### config.mk
export PLATFORM = ihp-sg13g2
export DESIGN_NAME = imageproc_cmd_master
export DESIGN_NICKNAME = d
export VERILOG_FILES = /design/src/rtl/imageproc_cmd_master.sv
export SDC_FILE = /design/constraint.sdc
export NUM_CORES = 1
export LEC_CHECK = 0
export ABC_AREA = 1
export BUFFER_PORTS_ARGS = -buffer_cell sg13g2_buf_2
export CELL_PAD_IN_SITES_DETAIL_PLACEMENT = 1
export CELL_PAD_IN_SITES_GLOBAL_PLACEMENT = 1
export CORE_MARGIN = 18
export CORE_UTILIZATION = 50
export CTS_CLUSTER_SIZE = 6
export DETAILED_ROUTE_END_ITERATION = 8
export PLACE_DENSITY_LB_ADDON = 0.08
export RECOVER_POWER = 100
export SYNTH_ARGS = -nofsm -noshare
export SYNTH_HDL_FRONTEND = slang
export SYNTH_SLANG_ARGS = --single-unit
export TNS_END_PERCENT = 10
### constraint.sdc
create_clock -name clk -period 2.45 [get_ports clk]
set_input_delay 0.49 -clock clk [delete_from_list [all_inputs] [get_ports clk]]
set_output_delay 0.49 -clock clk [all_outputs]
set_load 0.01 [all_outputs]
### src/rtl/imageproc_cmd_master.sv
// imageproc_cmd_master: host-side initiator for the imageproc command interface.
// Buffers host commands in a small FIFO and issues them one at a time to
// imageproc when it is not busy, with an ack timeout and sticky error flags
// that halt issuing until software clears them.
//
// Ports:
//   clk, rst_n                 clock, asynchronous active-low reset
//   host_cmd/host_data         command + data to enqueue on host_push
//   host_push                  enqueue strobe
//   clear_err                  leave HALT, clear sticky flags
//   host_full, fifo_level      FIFO status
//   cmd, cmd_data, cmd_valid   request to imageproc
//   cmd_ack, busy, refresh, error   imageproc status inputs
//   err_flag, timeout, overflow     sticky flags
//   halted                     FSM is in HALT
//   issued_cnt                 acked commands (wrapping)
//   refresh_cnt                refresh pulses (saturating)
module imageproc_cmd_master #(
  parameter int unsigned CMD_W      = 4,
  parameter int unsigned DATA_W     = 8,
  parameter int unsigned FIFO_DEPTH = 4,
  parameter int unsigned TIMEOUT    = 255
) (
  input  logic                            clk,
  input  logic                            rst_n,
  input  logic [CMD_W-1:0]                host_cmd,
  input  logic [DATA_W-1:0]               host_data,
  input  logic                            host_push,
  input  logic                            clear_err,
  output logic                            host_full,
  output logic [$clog2(FIFO_DEPTH):0]     fifo_level,
  output logic [CMD_W-1:0]                cmd,
  output logic [DATA_W-1:0]               cmd_data,
  output logic                            cmd_valid,
  input  logic                            cmd_ack,
  input  logic                            busy,
  input  logic                            refresh,
  input  logic                            error,
  output logic                            err_flag,
  output logic                            timeout,
  output logic                            overflow,
  output logic                            halted,
  output logic [15:0]                     issued_cnt,
  output logic [15:0]                     refresh_cnt
);

  localparam int unsigned AW    = (FIFO_DEPTH > 1) ? $clog2(FIFO_DEPTH) : 1;
  localparam int unsigned LVL_W = $clog2(FIFO_DEPTH) + 1;
  localparam int unsigned TO_W  = (TIMEOUT > 1) ? $clog2(TIMEOUT + 1) : 1;
  localparam int unsigned ENT_W = CMD_W + DATA_W;

  typedef enum logic [1:0] {
    IDLE  = 2'd0,
    ISSUE = 2'd1,
    HALT  = 2'd2
  } state_e;

  state_e              state_q, state_d;
  logic [ENT_W-1:0]    mem_q [FIFO_DEPTH];
  logic [AW-1:0]       wr_ptr_q, wr_ptr_d;
  logic [AW-1:0]       rd_ptr_q, rd_ptr_d;
  logic [LVL_W-1:0]    level_q, level_d;
  logic                full_q, full_d;
  logic [CMD_W-1:0]    cmd_q, cmd_d;
  logic [DATA_W-1:0]   data_q, data_d;
  logic                valid_q, valid_d;
  logic [TO_W-1:0]     to_cnt_q, to_cnt_d;
  logic                err_q, err_d;
  logic                tmo_q, tmo_d;
  logic                ovf_q, ovf_d;
  logic                halted_q, halted_d;
  logic [15:0]         issued_q, issued_d;
  logic [15:0]         refresh_q, refresh_d;
  logic                push_ok;
  logic                pop;
  logic [ENT_W-1:0]    head;

  // A full FIFO refuses the push even if the FSM pops the same edge.
  assign push_ok = host_push && !full_q;
  assign head    = mem_q[rd_ptr_q];

  // Next-state and output logic for the issue FSM and status registers.
  always_comb begin
    state_d   = state_q;
    valid_d   = valid_q;
    cmd_d     = cmd_q;
    data_d    = data_q;
    to_cnt_d  = to_cnt_q;
    err_d     = err_q;
    tmo_d     = tmo_q;
    ovf_d     = ovf_q;
    issued_d  = issued_q;
    refresh_d = refresh_q;
    pop       = 1'b0;

    unique case (state_q)
      IDLE: begin
        valid_d = 1'b0;
        if (error) begin
          err_d   = 1'b1;
          state_d = HALT;
        end else if ((level_q != '0) && !busy) begin
          pop      = 1'b1;
          cmd_d    = head[ENT_W-1:DATA_W];
          data_d   = head[DATA_W-1:0];
          valid_d  = 1'b1;
          to_cnt_d = '0;
          state_d  = ISSUE;
        end
      end
      ISSUE: begin
        if (error) begin
          valid_d = 1'b0;
          err_d   = 1'b1;
          if (cmd_ack) issued_d = issued_q + 16'd1;
          state_d = HALT;
        end else if (cmd_ack) begin
          valid_d  = 1'b0;
          issued_d = issued_q + 16'd1;
          state_d  = IDLE;
        end else if (to_cnt_q == TO_W'(TIMEOUT - 1)) begin
          // Unacked command is dropped; cmd_valid was high TIMEOUT cycles.
          valid_d = 1'b0;
          tmo_d   = 1'b1;
          state_d = HALT;
        end else begin
          to_cnt_d = to_cnt_q + TO_W'(1);
        end
      end
      HALT: begin
        valid_d = 1'b0;
        if (error) begin
          err_d = 1'b1;
        end else if (clear_err) begin
          err_d   = 1'b0;
          tmo_d   = 1'b0;
          state_d = IDLE;
        end
      end
      default: begin
        valid_d = 1'b0;
        state_d = IDLE;
      end
    endcase

    // A new overflow on the clearing edge still wins.
    if (host_push && full_q) begin
      ovf_d = 1'b1;
    end else if (clear_err) begin
      ovf_d = 1'b0;
    end

    if (refresh && (refresh_q != 16'hFFFF)) refresh_d = refresh_q + 16'd1;
  end

  // FIFO pointer and level bookkeeping.
  always_comb begin
    wr_ptr_d = wr_ptr_q;
    rd_ptr_d = rd_ptr_q;
    if (push_ok) wr_ptr_d = (wr_ptr_q == AW'(FIFO_DEPTH - 1)) ? '0 : wr_ptr_q + AW'(1);
    if (pop)     rd_ptr_d = (rd_ptr_q == AW'(FIFO_DEPTH - 1)) ? '0 : rd_ptr_q + AW'(1);
    level_d  = level_q + LVL_W'(push_ok) - LVL_W'(pop);
    full_d   = (level_d == LVL_W'(FIFO_DEPTH));
    halted_d = (state_d == HALT);
  end

  // FIFO storage; contents are don't-care until written.
  always_ff @(posedge clk) begin
    if (push_ok) mem_q[wr_ptr_q] <= {host_cmd, host_data};
  end

  // State and output registers.
  always_ff @(posedge clk or negedge rst_n) begin
    if (!rst_n) begin
      state_q   <= IDLE;
      wr_ptr_q  <= '0;
      rd_ptr_q  <= '0;
      level_q   <= '0;
      full_q    <= 1'b0;
      cmd_q     <= '0;
      data_q    <= '0;
      valid_q   <= 1'b0;
      to_cnt_q  <= '0;
      err_q     <= 1'b0;
      tmo_q     <= 1'b0;
      ovf_q     <= 1'b0;
      halted_q  <= 1'b0;
      issued_q  <= '0;
      refresh_q <= '0;
    end else begin
      state_q   <= state_d;
      wr_ptr_q  <= wr_ptr_d;
      rd_ptr_q  <= rd_ptr_d;
      level_q   <= level_d;
      full_q    <= full_d;
      cmd_q     <= cmd_d;
      data_q    <= data_d;
      valid_q   <= valid_d;
      to_cnt_q  <= to_cnt_d;
      err_q     <= err_d;
      tmo_q     <= tmo_d;
      ovf_q     <= ovf_d;
      halted_q  <= halted_d;
      issued_q  <= issued_d;
      refresh_q <= refresh_d;
    end
  end

  assign host_full   = full_q;
  assign fifo_level  = level_q;
  assign cmd         = cmd_q;
  assign cmd_data    = data_q;
  assign cmd_valid   = valid_q;
  assign err_flag    = err_q;
  assign timeout     = tmo_q;
  assign overflow    = ovf_q;
  assign halted      = halted_q;
  assign issued_cnt  = issued_q;
  assign refresh_cnt = refresh_q;

endmodule

After elaboration in Yosys (flattened, before gate mapping)
Memory sizes are Yosys's and may differ from the RTL's. A register that Yosys moved wholly into a read port is not among the register bits.
Index checks and enable logic that the tools add are counted.
{"block": "op_classes", "add_sub_neg": 7, "n_eq_ne": 19, "n_mux": 35, "n_bitwise": 1, "n_reduce_logical": 19}
{"operator": "$mux 8", "n": 5}
{"operator": "$add 16x1->16 const B", "n": 2}
{"operator": "$mux 2", "n": 9}
{"operator": "$mux 1", "n": 16}
{"operator": "$ne 16x16->1 const B", "n": 1}
{"operator": "$ne 2x2->1 const B", "n": 8}
{"operator": "$pmux 8 s2", "n": 1}
{"operator": "$reduce_and 6->1", "n": 2}
{"operator": "$add 8x1->8 const B", "n": 1}
{"operator": "$eq 2x2->1 const B", "n": 4}
{"operator": "$eq 8x8->1 const B", "n": 1}
{"operator": "$reduce_bool 2->1", "n": 4}
{"operator": "$pmux 1 s2", "n": 3}
{"operator": "$pmux 2 s3", "n": 1}
{"operator": "$reduce_and 3->1", "n": 2}
{"operator": "$add 2x1->2 const B", "n": 2}
{"operator": "$logic_and 1x1->1", "n": 4}
{"operator": "$ne 4x4->1 const B", "n": 1}
{"operator": "$add 3x1->3", "n": 1}
{"operator": "$eq 3x3->1 const B", "n": 1}
{"operator": "$logic_not 1->1", "n": 3}
{"operator": "$ne 3x3->1 const B", "n": 1}
{"operator": "$reduce_bool 3->1", "n": 1}
{"operator": "$sub 3x1->3", "n": 1}
{"operator": "other kinds (6)", "n": 6}
{"block": "totals", "regBits": 55, "mem_bits_rw": 48, "elab_cells": 95, "mem_count": 1}
{"name": "mem_q", "depth": 4, "width": 12, "read_ports": 1, "rd_ports_with_merged_regs": 1, "wr": 1, "line": "59", "source": "logic [ENT_W-1:0] mem_q [FIFO_DEPTH];"}

Logic depth before layout (Yosys ltp)
Gate-level depths: netlist (run 1).
{"block": "depth", "ltp_word": 7, "depth_mapped": 12, "depth_no_buf": 10}

Least setup slack after synthesis (run 1)
OpenSTA, ideal clock, no wires.
{"block": "synth_timing", "path_type": "input port to flip-flop", "start": "in cmd_ack", "end": "reg issued_q[14] (netlist: issued_cnt[14])", "arrival_ns": 1.601, "required_time_ns": 2.332, "slack_ns": 0.731, "path_stages": 7, "path_buffers": 0, "path_cell_list": "nor2b_1 -> nand4_1 -> nor3_2 -> nand4_1 -> nor3_2 -> nand3_1 -> nor2b_1"}
{"block": "synth_between", "elab_chain_len": 1}
{"element": "start: declaration", "line": "35", "source": "input logic cmd_ack,"}
{"element": "$reduce_and 2->1 (no source line)"}
{"element": "end signal: assignment", "line": "204", "source": "issued_q <= issued_d;"}
{"element": "end: declaration", "line": "72", "source": "logic [15:0] issued_q, issued_d;"}
No other way between the ends.
A chain may end at the register's enable or synchronous reset.

Worst setup path in the final report (run 1)
{"block": "layout_timing", "start": "reg refresh_q[0] (netlist: refresh_cnt[0])", "end": "reg refresh_q[3] (netlist: refresh_cnt[3])"}
{"block": "layout_between", "elab_chain_len": 2}
{"element": "start: declaration", "line": "73", "source": "logic [15:0] refresh_q, refresh_d;"}
{"element": "start signal: assignment", "line": "205", "source": "refresh_q <= refresh_d;"}
{"element": "branches (longest 2 deep; another with $add 16x1->16)"}
Parallel ways; which one is timed is not known.

==> impl_metrics.json, run 1 <==
{
  "htreeDepth": 5,
  "hold_buffers": 0,
  "dp_hpwl_mm": 13.2,
  "clockBufferDepth": 3,
  "drcViolationCount": 0,
  "powerDensity_nw_per_um2": 554,
  "end_kind": "flop",
  "metal4_length_um": 112,
  "cts_buffers": 49,
  "grt_pass1_wl_mm": 29.3,
  "antenna_found_initial": 0,
  "critPathSlowestCell": "nand4_1",
  "synthCells": 559,
  "crit_path_start_kind": "flop",
  "yosysSeqAreaShare_pct": 58.5,
  "hold_path_class": "input pin to flop",
  "row_count": 36,
  "area_growth_pct": 19.9,
  "antenna_cells": 0,
  "die_y_um": 174,
  "maxCapViolCount": 0,
  "max_freq_ghz": 0.485,
  "ios": 73,
  "fp.dieW_um": 174,
  "postSynthAreaPerCell_sq_um": 17.1,
  "tightest_slew_ps": 431,
  "grt_setup_unrepaired": "false",
  "drt_wl_total_mm": 17.9,
  "critPathMaxStageDelay_ps": 240,
  "synth_area_sq_um": 9550,
  "dieArea_sq_um": 30400,
  "grt_pass1_vias": 4585,
  "clk_pin_slew_ps": 40,
  "ys.warnings.count": 1,
  "setup_violations": 0,
  "utilization_pct": 61.1,
  "cts_setup_buffers": 0,
  "worstPathMaxFanout": 8,
  "ant_nets": 0,
  "insertion_delay_ps": 430,
  "vias": 4229,
  "ctsResizeCount": 0,
  "drv_fanout": 1,
  "track_usage_pct": 8.24,
  "cts-root-buf": "buf_4",
  "drt_iter0_markers": 197,
  "place_congestion": 0.490,
  "cp_num_buf_inv": 2,
  "drive_gt1_share_pct": 12.3,
  "crit_chain": "nand2_1, nor3_2, nand4_1, nor3_2, nand3_1, nor3_2, nand3_1, buf_1, buf_1, nand3_1, nand2_2",
  "leakage_nw": 443,
  "crit_arrival_ps": 2370,
  "routed_wire_length_per_instance_um": 23.6,
  "wl_metal2_mm": 10.2,
  "crit_required_ps": 2760,
  "peakVddDrop_uv": 10300,
  "initial_utilization_pct": 51.0,
  "fin_crit_sh_pct": 84.1,
  "clock_skew_ps": 7.79,
  "hold_violations": 0,
  "port_buffers": 72,
  "cts.sinks": 114,
  "firstDrtPassIters": 4,
  "violations": "fanout limit",
  "yosysUniqueCellTypes": 24,
  "ys_seq_elements": 114,
  "dr_wl_metal3_mm": 7.51,
  "tap_cells": 0,
  "worst-setup-path-type": "flop to flop",
  "design.core.area_sq_um": 18700,
  "outcome": "finished, violations left",
  "fin_nets": 766,
  "critPathTopFamily": "simple AND/OR/NAND/NOR gates",
  "cts_tree": "done",
  "slew_headroom_pct": 82.8,
  "fin_crit_ps": 2060,
  "setup_tns_ps": 0,
  "grt.overflow.total": 0,
  "maxSlewViolCount": 0,
  "grt_max_degree": 17,
  "drt-vias-per-instance": 5.58
}
[layout by cell type (no fill, tap or decap)]
cell type,n
nand3_1,25
buf_8,16
buf_2,19
dfrbpq_1,114
nor2b_1,13
inv_1,79
mux2_1,12
tiehi,48
nor3_1,13
nor4_1,2
buf_4,33
a21oi_1,24
and2_1,3
nand2_2,21
xor2_1,10
nand4_1,6
nor3_2,4
nand3b_1,2
nand2_1,71
xnor2_1,16
buf_1,94
nor2_1,32
a21o_1,2
nand2b_1,1
o21ai_1,98
[routing by layer]
metal | vias to the layer above | part of all wire [%] | track usage (%)
Metal5 | - | 0.13 | 0
Metal1 | 2258 | - | -
Metal4 | 5 | 0.63 | 0
Metal2 | 1933 | 57 | 21.8
Metal3 | 33 | 42 | 12.3
[per-stage QoR]
stage	power (mW)	hold WS, ps	instance area [sq um]	setup slack (ps)	std cells
floorplan	4.35	268	9890	731	606
detailed placement	4.84	281	10600	410	695
CTS	6.42	217	11600	415	758
global placement	4.76	271	10600	535	695
global route	6.68	200	11500	94.8	758
finish	6.35	229	11500	390	758
[kinds of logic after synthesis]
group,Yosys count,share of synthesized area (%)
buf+inv,89,5.93
other cells,1,0.0760
simple gates,193,17.5
xor+xnor,26,3.95
compound gates,124,11.9
flops,114,58.5
mux,12,2.28
[cell type report]
class                           instances  area [sq um]
Tie cell                               48           348
Fill cell                            1262          7290
Sequential cell                       114          5580
Inverter                               65           354
Multi-Input combinational cell        355          3380
Clock inverter                         14          76.2
Clock buffer                           49           856
Timing Repair Buffer                  113           855
[registers in the layout, summed over array words and instances (netlist names), 2 cells and up]
name         cells
to_cnt_q         8
rd_ptr_q         2
issued_cnt      16
cmd              4
mem_q           48
cmd_data         8
fifo_level       3
refresh_cnt     16
wr_ptr_q         2
[power breakdown]
| group | switching, mW | internal [mW] | total, mW |
|---|---|---|---|
| clock | 0.589 | 0.985 | 1.57 |
| sequential | 0.249 | 3.34 | 3.59 |
| combinational | 0.726 | 0.456 | 1.18 |
| total | 1.56 | 4.78 | 6.35 |
[final timing paths]
| path | endpoint | cells after the start | slack, ps | start |
|---|---|---|---|---|
| max reg2reg | refresh_cnt[3] | 11 | 390 | refresh_cnt[0] |
| min reg2reg | timeout | 2 | 290 | timeout |
| max in group asynchronous | refresh_cnt[10] | 3 | 1520 | rst_n |
| min | overflow | 2 | 230 | clear_err |
| min in group asynchronous | cmd_data[2] | 1 | 340 | rst_n |
| max | refresh_cnt[3] | 11 | 390 | refresh_cnt[0] |
[Yosys cell counts]
| master | instances | area [sq um] |
|---|---|---|
| dfrbpq_1 | 114 | 5580 |
| o21ai_1 | 98 | 889 |
| nand2_1 | 69 | 501 |
| inv_1 | 65 | 354 |
| nor2_1 | 32 | 232 |
| nand3_1 | 25 | 227 |
| a21oi_1 | 24 | 218 |
| nand2_2 | 23 | 250 |
| buf_1 | 20 | 145 |
| xnor2_1 | 16 | 232 |
| nor2b_1 | 13 | 118 |
| mux2_1 | 12 | 218 |
| nor3_1 | 12 | 109 |
| xor2_1 | 10 | 145 |
| nand4_1 | 6 | 65.3 |
| nor3_2 | 5 | 81.6 |
| and2_1 | 3 | 27.2 |
| buf_4 | 3 | 43.5 |
| a21o_1 | 2 | 25.4 |
| nand3b_1 | 2 | 25.4 |
| nor4_1 | 2 | 21.8 |
| buf_8 | 1 | 23.6 |
| nand2b_1 | 1 | 9.07 |
| tiehi | 1 | 7.26 |
(Power assumes the default switching activity.)
==> run 2: changes to the inputs <==
Settings changed: ABC_AREA 1 to 0, CORE_UTILIZATION 50 to 48.
Clock period 2.45 ns to 2.07 ns, I/O delays scaled along.
==> run 2 against run 1 <==
Effect of this change:
- the run still ends with fanout limit unresolved
- hold slack improved by 37 ps
- area after synthesis decreased by 2.6%
- global-route usage decreased by 0.37 points
- count of clock-buffer cells in the layout unchanged
- clock power increased by 100%
- register-to-register slack improved by 120 ps
- power increased by 45%
- sequential power increased by 25%
- utilization increased by 0.91 points
- fmax increased by 32%
- clock skew decreased by 2.4 ps
- synthesized cell count decreased by 30%
==> impl_metrics.json, run 2 <==
{
  "outcome": "finished, violations left",
  "violations": "fanout limit",
  "dp_hpwl_mm": 12.2,
  "ctsResizeCount": 0,
  "peakVddDrop_uv": 13700,
  "ys_seq_elements": 114,
  "drcViolationCount": 0,
  "routed.top_layer": "Metal4",
  "fin_ws_ps": 513,
  "cts_tree": "done",
  "synth_xor_area_share_pct": 5.62,
  "synthCells": 393,
  "final_cell_mix": "114 x dfrbpq_1, 77 x buf_1, 61 x mux2_1, 48 x tiehi, 33 x buf_8",
  "drt-vias-per-instance": 6.00,
  "ys.warnings.count": 1,
  "hold_buffers": 0,
  "area_growth_pct": 25.8,
  "post-place-ws_ps": 421,
  "yosysUniqueCellTypes": 36,
  "track_usage_pct": 7.87,
  "critPathSlowestCell": "nor4_1",
  "crit_path_start_kind": "flop",
  "metal4_length_um": 102,
  "crit_chain": "nor4_1, nor2b_2, buf_1, nand2_1, xnor2_1",
  "top_register": "mem_q",
  "tightest_slew_ps": 492,
  "synth_top_area_share_pct": 60.0,
  "wl_metal2_mm": 9.48,
  "cts.sinks": 114,
  "ys_top_cells_by_count": "114 x dfrbpq_1, 61 x mux2_1, 26 x xnor2_1, 19 x nand2_1, 18 x inv_1",
  "row_count": 36,
  "end_kind": "flop",
  "synthTopCellsByArea": "dfrbpq_1 60%, mux2_1 12%, mux4_1 4.9%",
  "final_common_cell": "dfrbpq_1",
  "cts_setup_buffers": 0,
  "yosysSeqAreaShare_pct": 60.0,
  "setup_violations": 0,
  "setup_tns_ps": 0,
  "die_y_um": 175,
  "max_freq_ghz": 0.642,
  "dr_wl_metal3_mm": 7.53,
  "antenna_found_initial": 0,
  "antenna_cells": 0,
  "design.core.area_sq_um": 18900,
  "fp.dieW_um": 175,
  "fin_nets": 589,
  "hold_path_class": "input pin to flop",
  "postSynthAreaPerCell_sq_um": 23.7,
  "slew_headroom_pct": 80.4,
  "grt_setup_unrepaired": "false",
  "htreeDepth": 5,
  "fin_total_pwr_mw": 9.23,
  "crit_required_ps": 2300,
  "synth_area_sq_um": 9300,
  "initial_utilization_pct": 49.3,
  "critPathMaxStageDelay_ps": 400,
  "drv_fanout": 1,
  "clock_skew_ps": 5.34,
  "reg2reg_slack_ps": 510,
  "clk_pin_slew_ps": 20,
  "drt_wl_total_mm": 17.1,
  "synth_area_leader_cell": "dfrbpq_1",
  "multiInputGateArea_sq_um": 3360,
  "synthMuxAreaShare_pct": 17.0,
  "clockBufferDepth": 3,
  "crit_arrival_ps": 1790,
  "hold_violations": 0,
  "firstDrtPassIters": 4,
  "fin_area_sq_um": 11700,
  "maxCapViolCount": 0,
  "yosysMostFrequentCell": "dfrbpq_1",
  "critPathTopFamily": "simple AND/OR/NAND/NOR gates",
  "synth_comb_area_leader": "multiplexers",
  "grt_pass1_wl_mm": 27.7,
  "grt_pass1_vias": 3912,
  "synthSimpleGateAreaFrac_pct": 11.1,
  "grt_max_degree": 17,
  "grt.overflow.total": 0,
  "seq_area_sq_um": 5580,
  "cts_buffers": 49,
  "drt_iter0_markers": 111,
  "holdWs_ps": 266,
  "synth_compound_area_share_pct": 2.71,
  "ios": 73,
  "largest_reg_flops": 48,
  "ant_nets": 0,
  "leakage_nw": 481,
  "fin_crit_ps": 1560,
  "cp_num_buf_inv": 1,
  "dieArea_sq_um": 30700,
  "vias": 3486,
  "place_congestion": 0.474,
  "worstPathMaxFanout": 8,
  "maxSlewViolCount": 0,
  "synth_flop_cell": "dfrbpq_1",
  "routed_wire_length_per_instance_um": 29.4,
  "powerDensity_nw_per_um2": 789,
  "drive_gt1_share_pct": 12.6,
  "tap_cells": 0,
  "fin_crit_sh_pct": 75.2,
  "port_buffers": 72,
  "cts-root-buf": "buf_8",
  "insertion_delay_ps": 360,
  "worst-setup-path-type": "flop to flop",
  "placed_area_sq_um": 10300,
  "nFillCells": 1112
}
run 2: area by class of cell:
type                       instances  share of cell area [%]
clock buffer                      49                    12.8
clock inverter                    14                   0.651
inverter                          18                   0.837
multi-input combinational        242                    28.7
sequential                       114                    47.7
tie                               48                    2.98
timing repair buffer              96                    6.25
run 2: final timing paths:
kind                                 from        endpoint  cells after the start
min in group asynchronous           rst_n     cmd_data[3]                      1
hold reg to reg            issued_cnt[15]  issued_cnt[15]                      1
setup reg to reg               state_q[0]     rd_ptr_q[1]                      5
hold / removal                  host_push        overflow                      3
max in group asynchronous           rst_n     rd_ptr_q[0]                      4
setup / recovery               state_q[0]     rd_ptr_q[1]                      5
run 2: worst reg2reg max path, stage by stage (launching register included):
cell	delay [ps]
dfrbpq_1	230
nor4_1	400
nor2b_2	320
buf_1	270
nand2_1	110
xnor2_1	110
run 2: through the flow:
stage,util (%),std cells
final,62.0,581
after CTS,62.7,581
after global placement,54.4,518
after global routing,62.0,581
after floorplan,-,440
after detailed placement,54.4,518
run 2: report_power, final:
group	switching, mW	internal (mW)	total [mW]
clock	0.901	2.31	3.21
combinational	0.625	0.903	1.53
sequential	0.400	4.10	4.50
total	1.93	7.31	9.23
run 2: kinds of logic (layout without fill, tap and decap cells):
| group | after synthesis | in the layout |
|---|---|---|
| XOR/XNOR | 36 | 36 |
| multiplexers | 74 | 74 |
| AO/OA/AOI/OAI | 27 | 27 |
| AND/OR/NAND/NOR | 105 | 105 |
| other | 1 | 48 |
| flip-flops | 114 | 114 |
| buffers and inverters | 36 | 177 |
run 2: routing by layer:
metal,vias up,global-route usage (%)
Metal1,1816,-
Metal2,1651,20.4
Metal3,19,12.1
Metal4,0,0
Metal5,-,0
==> run 3: changes to the inputs <==
Clock period 2.07 ns to 1.55 ns, I/O delays scaled along.
==> run 3 against run 2 <==
Effect of this change:
- the flow still finishes with violations (fanout limit)
- power grew 34%
- fmax grew 18%
- utilization grew 0.35 points
- sequential cell count is the same
- clock power grew 33%
- clock skew grew 11 ps
==> impl_metrics.json, run 3 (synthesis results as in run 2) <==
{
  "place_congestion": 0.477,
  "setup_tns_ps": 0,
  "reg2reg_slack_ps": 230,
  "final_cell_mix": "114 x dfrbpq_1, 82 x buf_1, 61 x mux2_1, 48 x tiehi, 34 x buf_8",
  "final_common_cell": "dfrbpq_1",
  "track_usage_pct": 7.74,
  "placed_area_sq_um": 10300,
  "grt_setup_unrepaired": "false",
  "path_depth": 6,
  "critPathSlowestCell": "dfrbpq_1",
  "crit_required_ps": 1780,
  "row_count": 36,
  "fp.dieW_um": 175,
  "drive_gt1_share_pct": 12.6,
  "min_from": "host_cmd[1]",
  "grt_pass1_wl_mm": 27.3,
  "hold_path_end": "mem_q[1][9]",
  "dp_hpwl_mm": 11.9,
  "drv_fanout": 1,
  "maxCapViolCount": 0,
  "leakage_nw": 481,
  "htreeDepth": 5,
  "fin_ws_ps": 233,
  "initial_utilization_pct": 49.3,
  "wl_metal2_mm": 9.29,
  "clock_skew_ps": 16.7,
  "top_register": "mem_q",
  "drt-vias-per-instance": 5.87,
  "maxSlewViolCount": 0,
  "critPathTopFamily": "simple AND/OR/NAND/NOR gates",
  "crit_path_start_kind": "flop",
  "hold_depth": 2,
  "fin_crit_sh_pct": 85.0,
  "dieArea_sq_um": 30700,
  "fin_area_sq_um": 11800,
  "grt_pass1_vias": 3889,
  "area_growth_pct": 26.5,
  "cpMostUsedCell": "buf_1",
  "critPathMaxStageDelay_ps": 240,
  "cts_tree": "done",
  "insertion_delay_ps": 370,
  "tightest_slew_ps": 304,
  "metal4_length_um": 99,
  "ant_nets": 0,
  "drcViolationCount": 0,
  "firstDrtPassIters": 4,
  "setup_violations": 0,
  "hold_path_class": "input pin to flop",
  "largest_reg_flops": 48,
  "drt_iter0_markers": 116,
  "reg2reg_depth": 6,
  "cts_buffers": 49,
  "nFillCells": 1088,
  "crit_start": "halted",
  "hold_violations": 0,
  "cts.sinks": 114,
  "timing.rr.end": "issued_cnt[8]",
  "tap_cells": 0,
  "fin_nets": 596,
  "dr_wl_metal3_mm": 7.39,
  "outcome": "finished, violations left",
  "drt_wl_total_mm": 16.8,
  "powerDensity_nw_per_um2": 1050,
  "fin_total_pwr_mw": 12.3,
  "cts-root-buf": "buf_8",
  "crit_chain": "nand3b_1, nor4_1, buf_1, buf_1, nand2_1, xnor2_1",
  "reg2reg_from": "halted",
  "antenna_cells": 0,
  "port_buffers": 72,
  "clk_pin_slew_ps": 20,
  "grt_max_degree": 17,
  "fin_crit_ps": 1320,
  "cts_setup_buffers": 0,
  "crit_arrival_ps": 1550,
  "vias": 3450,
  "ios": 73,
  "worstPathMaxFanout": 8,
  "peakVddDrop_uv": 17300,
  "die_y_um": 175,
  "grt.overflow.total": 0,
  "post-place-ws_ps": 126,
  "violations": "fanout limit",
  "worst-setup-path-type": "flop to flop",
  "routed_wire_length_per_instance_um": 28.5,
  "cp_num_buf_inv": 2,
  "hold_buffers": 0,
  "slew_headroom_pct": 87.9,
  "max_freq_ghz": 0.759,
  "clockBufferDepth": 3,
  "design.core.area_sq_um": 18900,
  "antenna_found_initial": 0,
  "ctsResizeCount": 0,
  "end_kind": "flop"
}
## run 3: cell count changes in the layout (fill, tap and decap cells not counted)
cell,previous run,this run
nor2_2,1,0
buf_8,33,34
nor2_1,15,16
buf_2,19,20
buf_1,77,82
## run 3: layer usage
metal,up-vias,track usage (%),part of all wire (%)
Metal1,1823,-,-
Metal2,1611,19.7,55
Metal3,16,12.2,44
Metal4,0,0,0.59
Metal5,-,0,0
## run 3: power breakdown
part           total (mW)  switching [mW]  internal, mW
combinational        2.06           0.841          1.22
clock                4.28            1.20          3.08
sequential           5.99           0.522          5.47
## run 3: final cells by class
cell class	instances	area (sq um)	area share, %
Inverter	18	98.0	0.832
Clock inverter	14	76.2	0.647
Clock buffer	49	1500	12.8
Sequential cell	114	5580	47.4
Timing Repair Buffer	103	800	6.80
Multi-Input combinational cell	242	3360	28.5
Tie cell	48	348	2.96
## run 3: how the worst max path moves through the flow
stage | end | slack (ps)
floorplan | mem_q[3][10] | 410
global placement | mem_q[3][7] | 170
detailed placement | mem_q[3][5] | 130
CTS | issued_cnt[8] | 260
global route | issued_cnt[8] | 110
finish | issued_cnt[8] | 230
## run 3: per-stage QoR
step                      hold WS [ps]  instances  util, %
after CTS                          146        588     63.1
after global routing               121        588     62.4
after global placement             271        525     54.7
after floorplan                    282        440        -
final                              158        588     62.4
after detailed placement           283        525     54.7
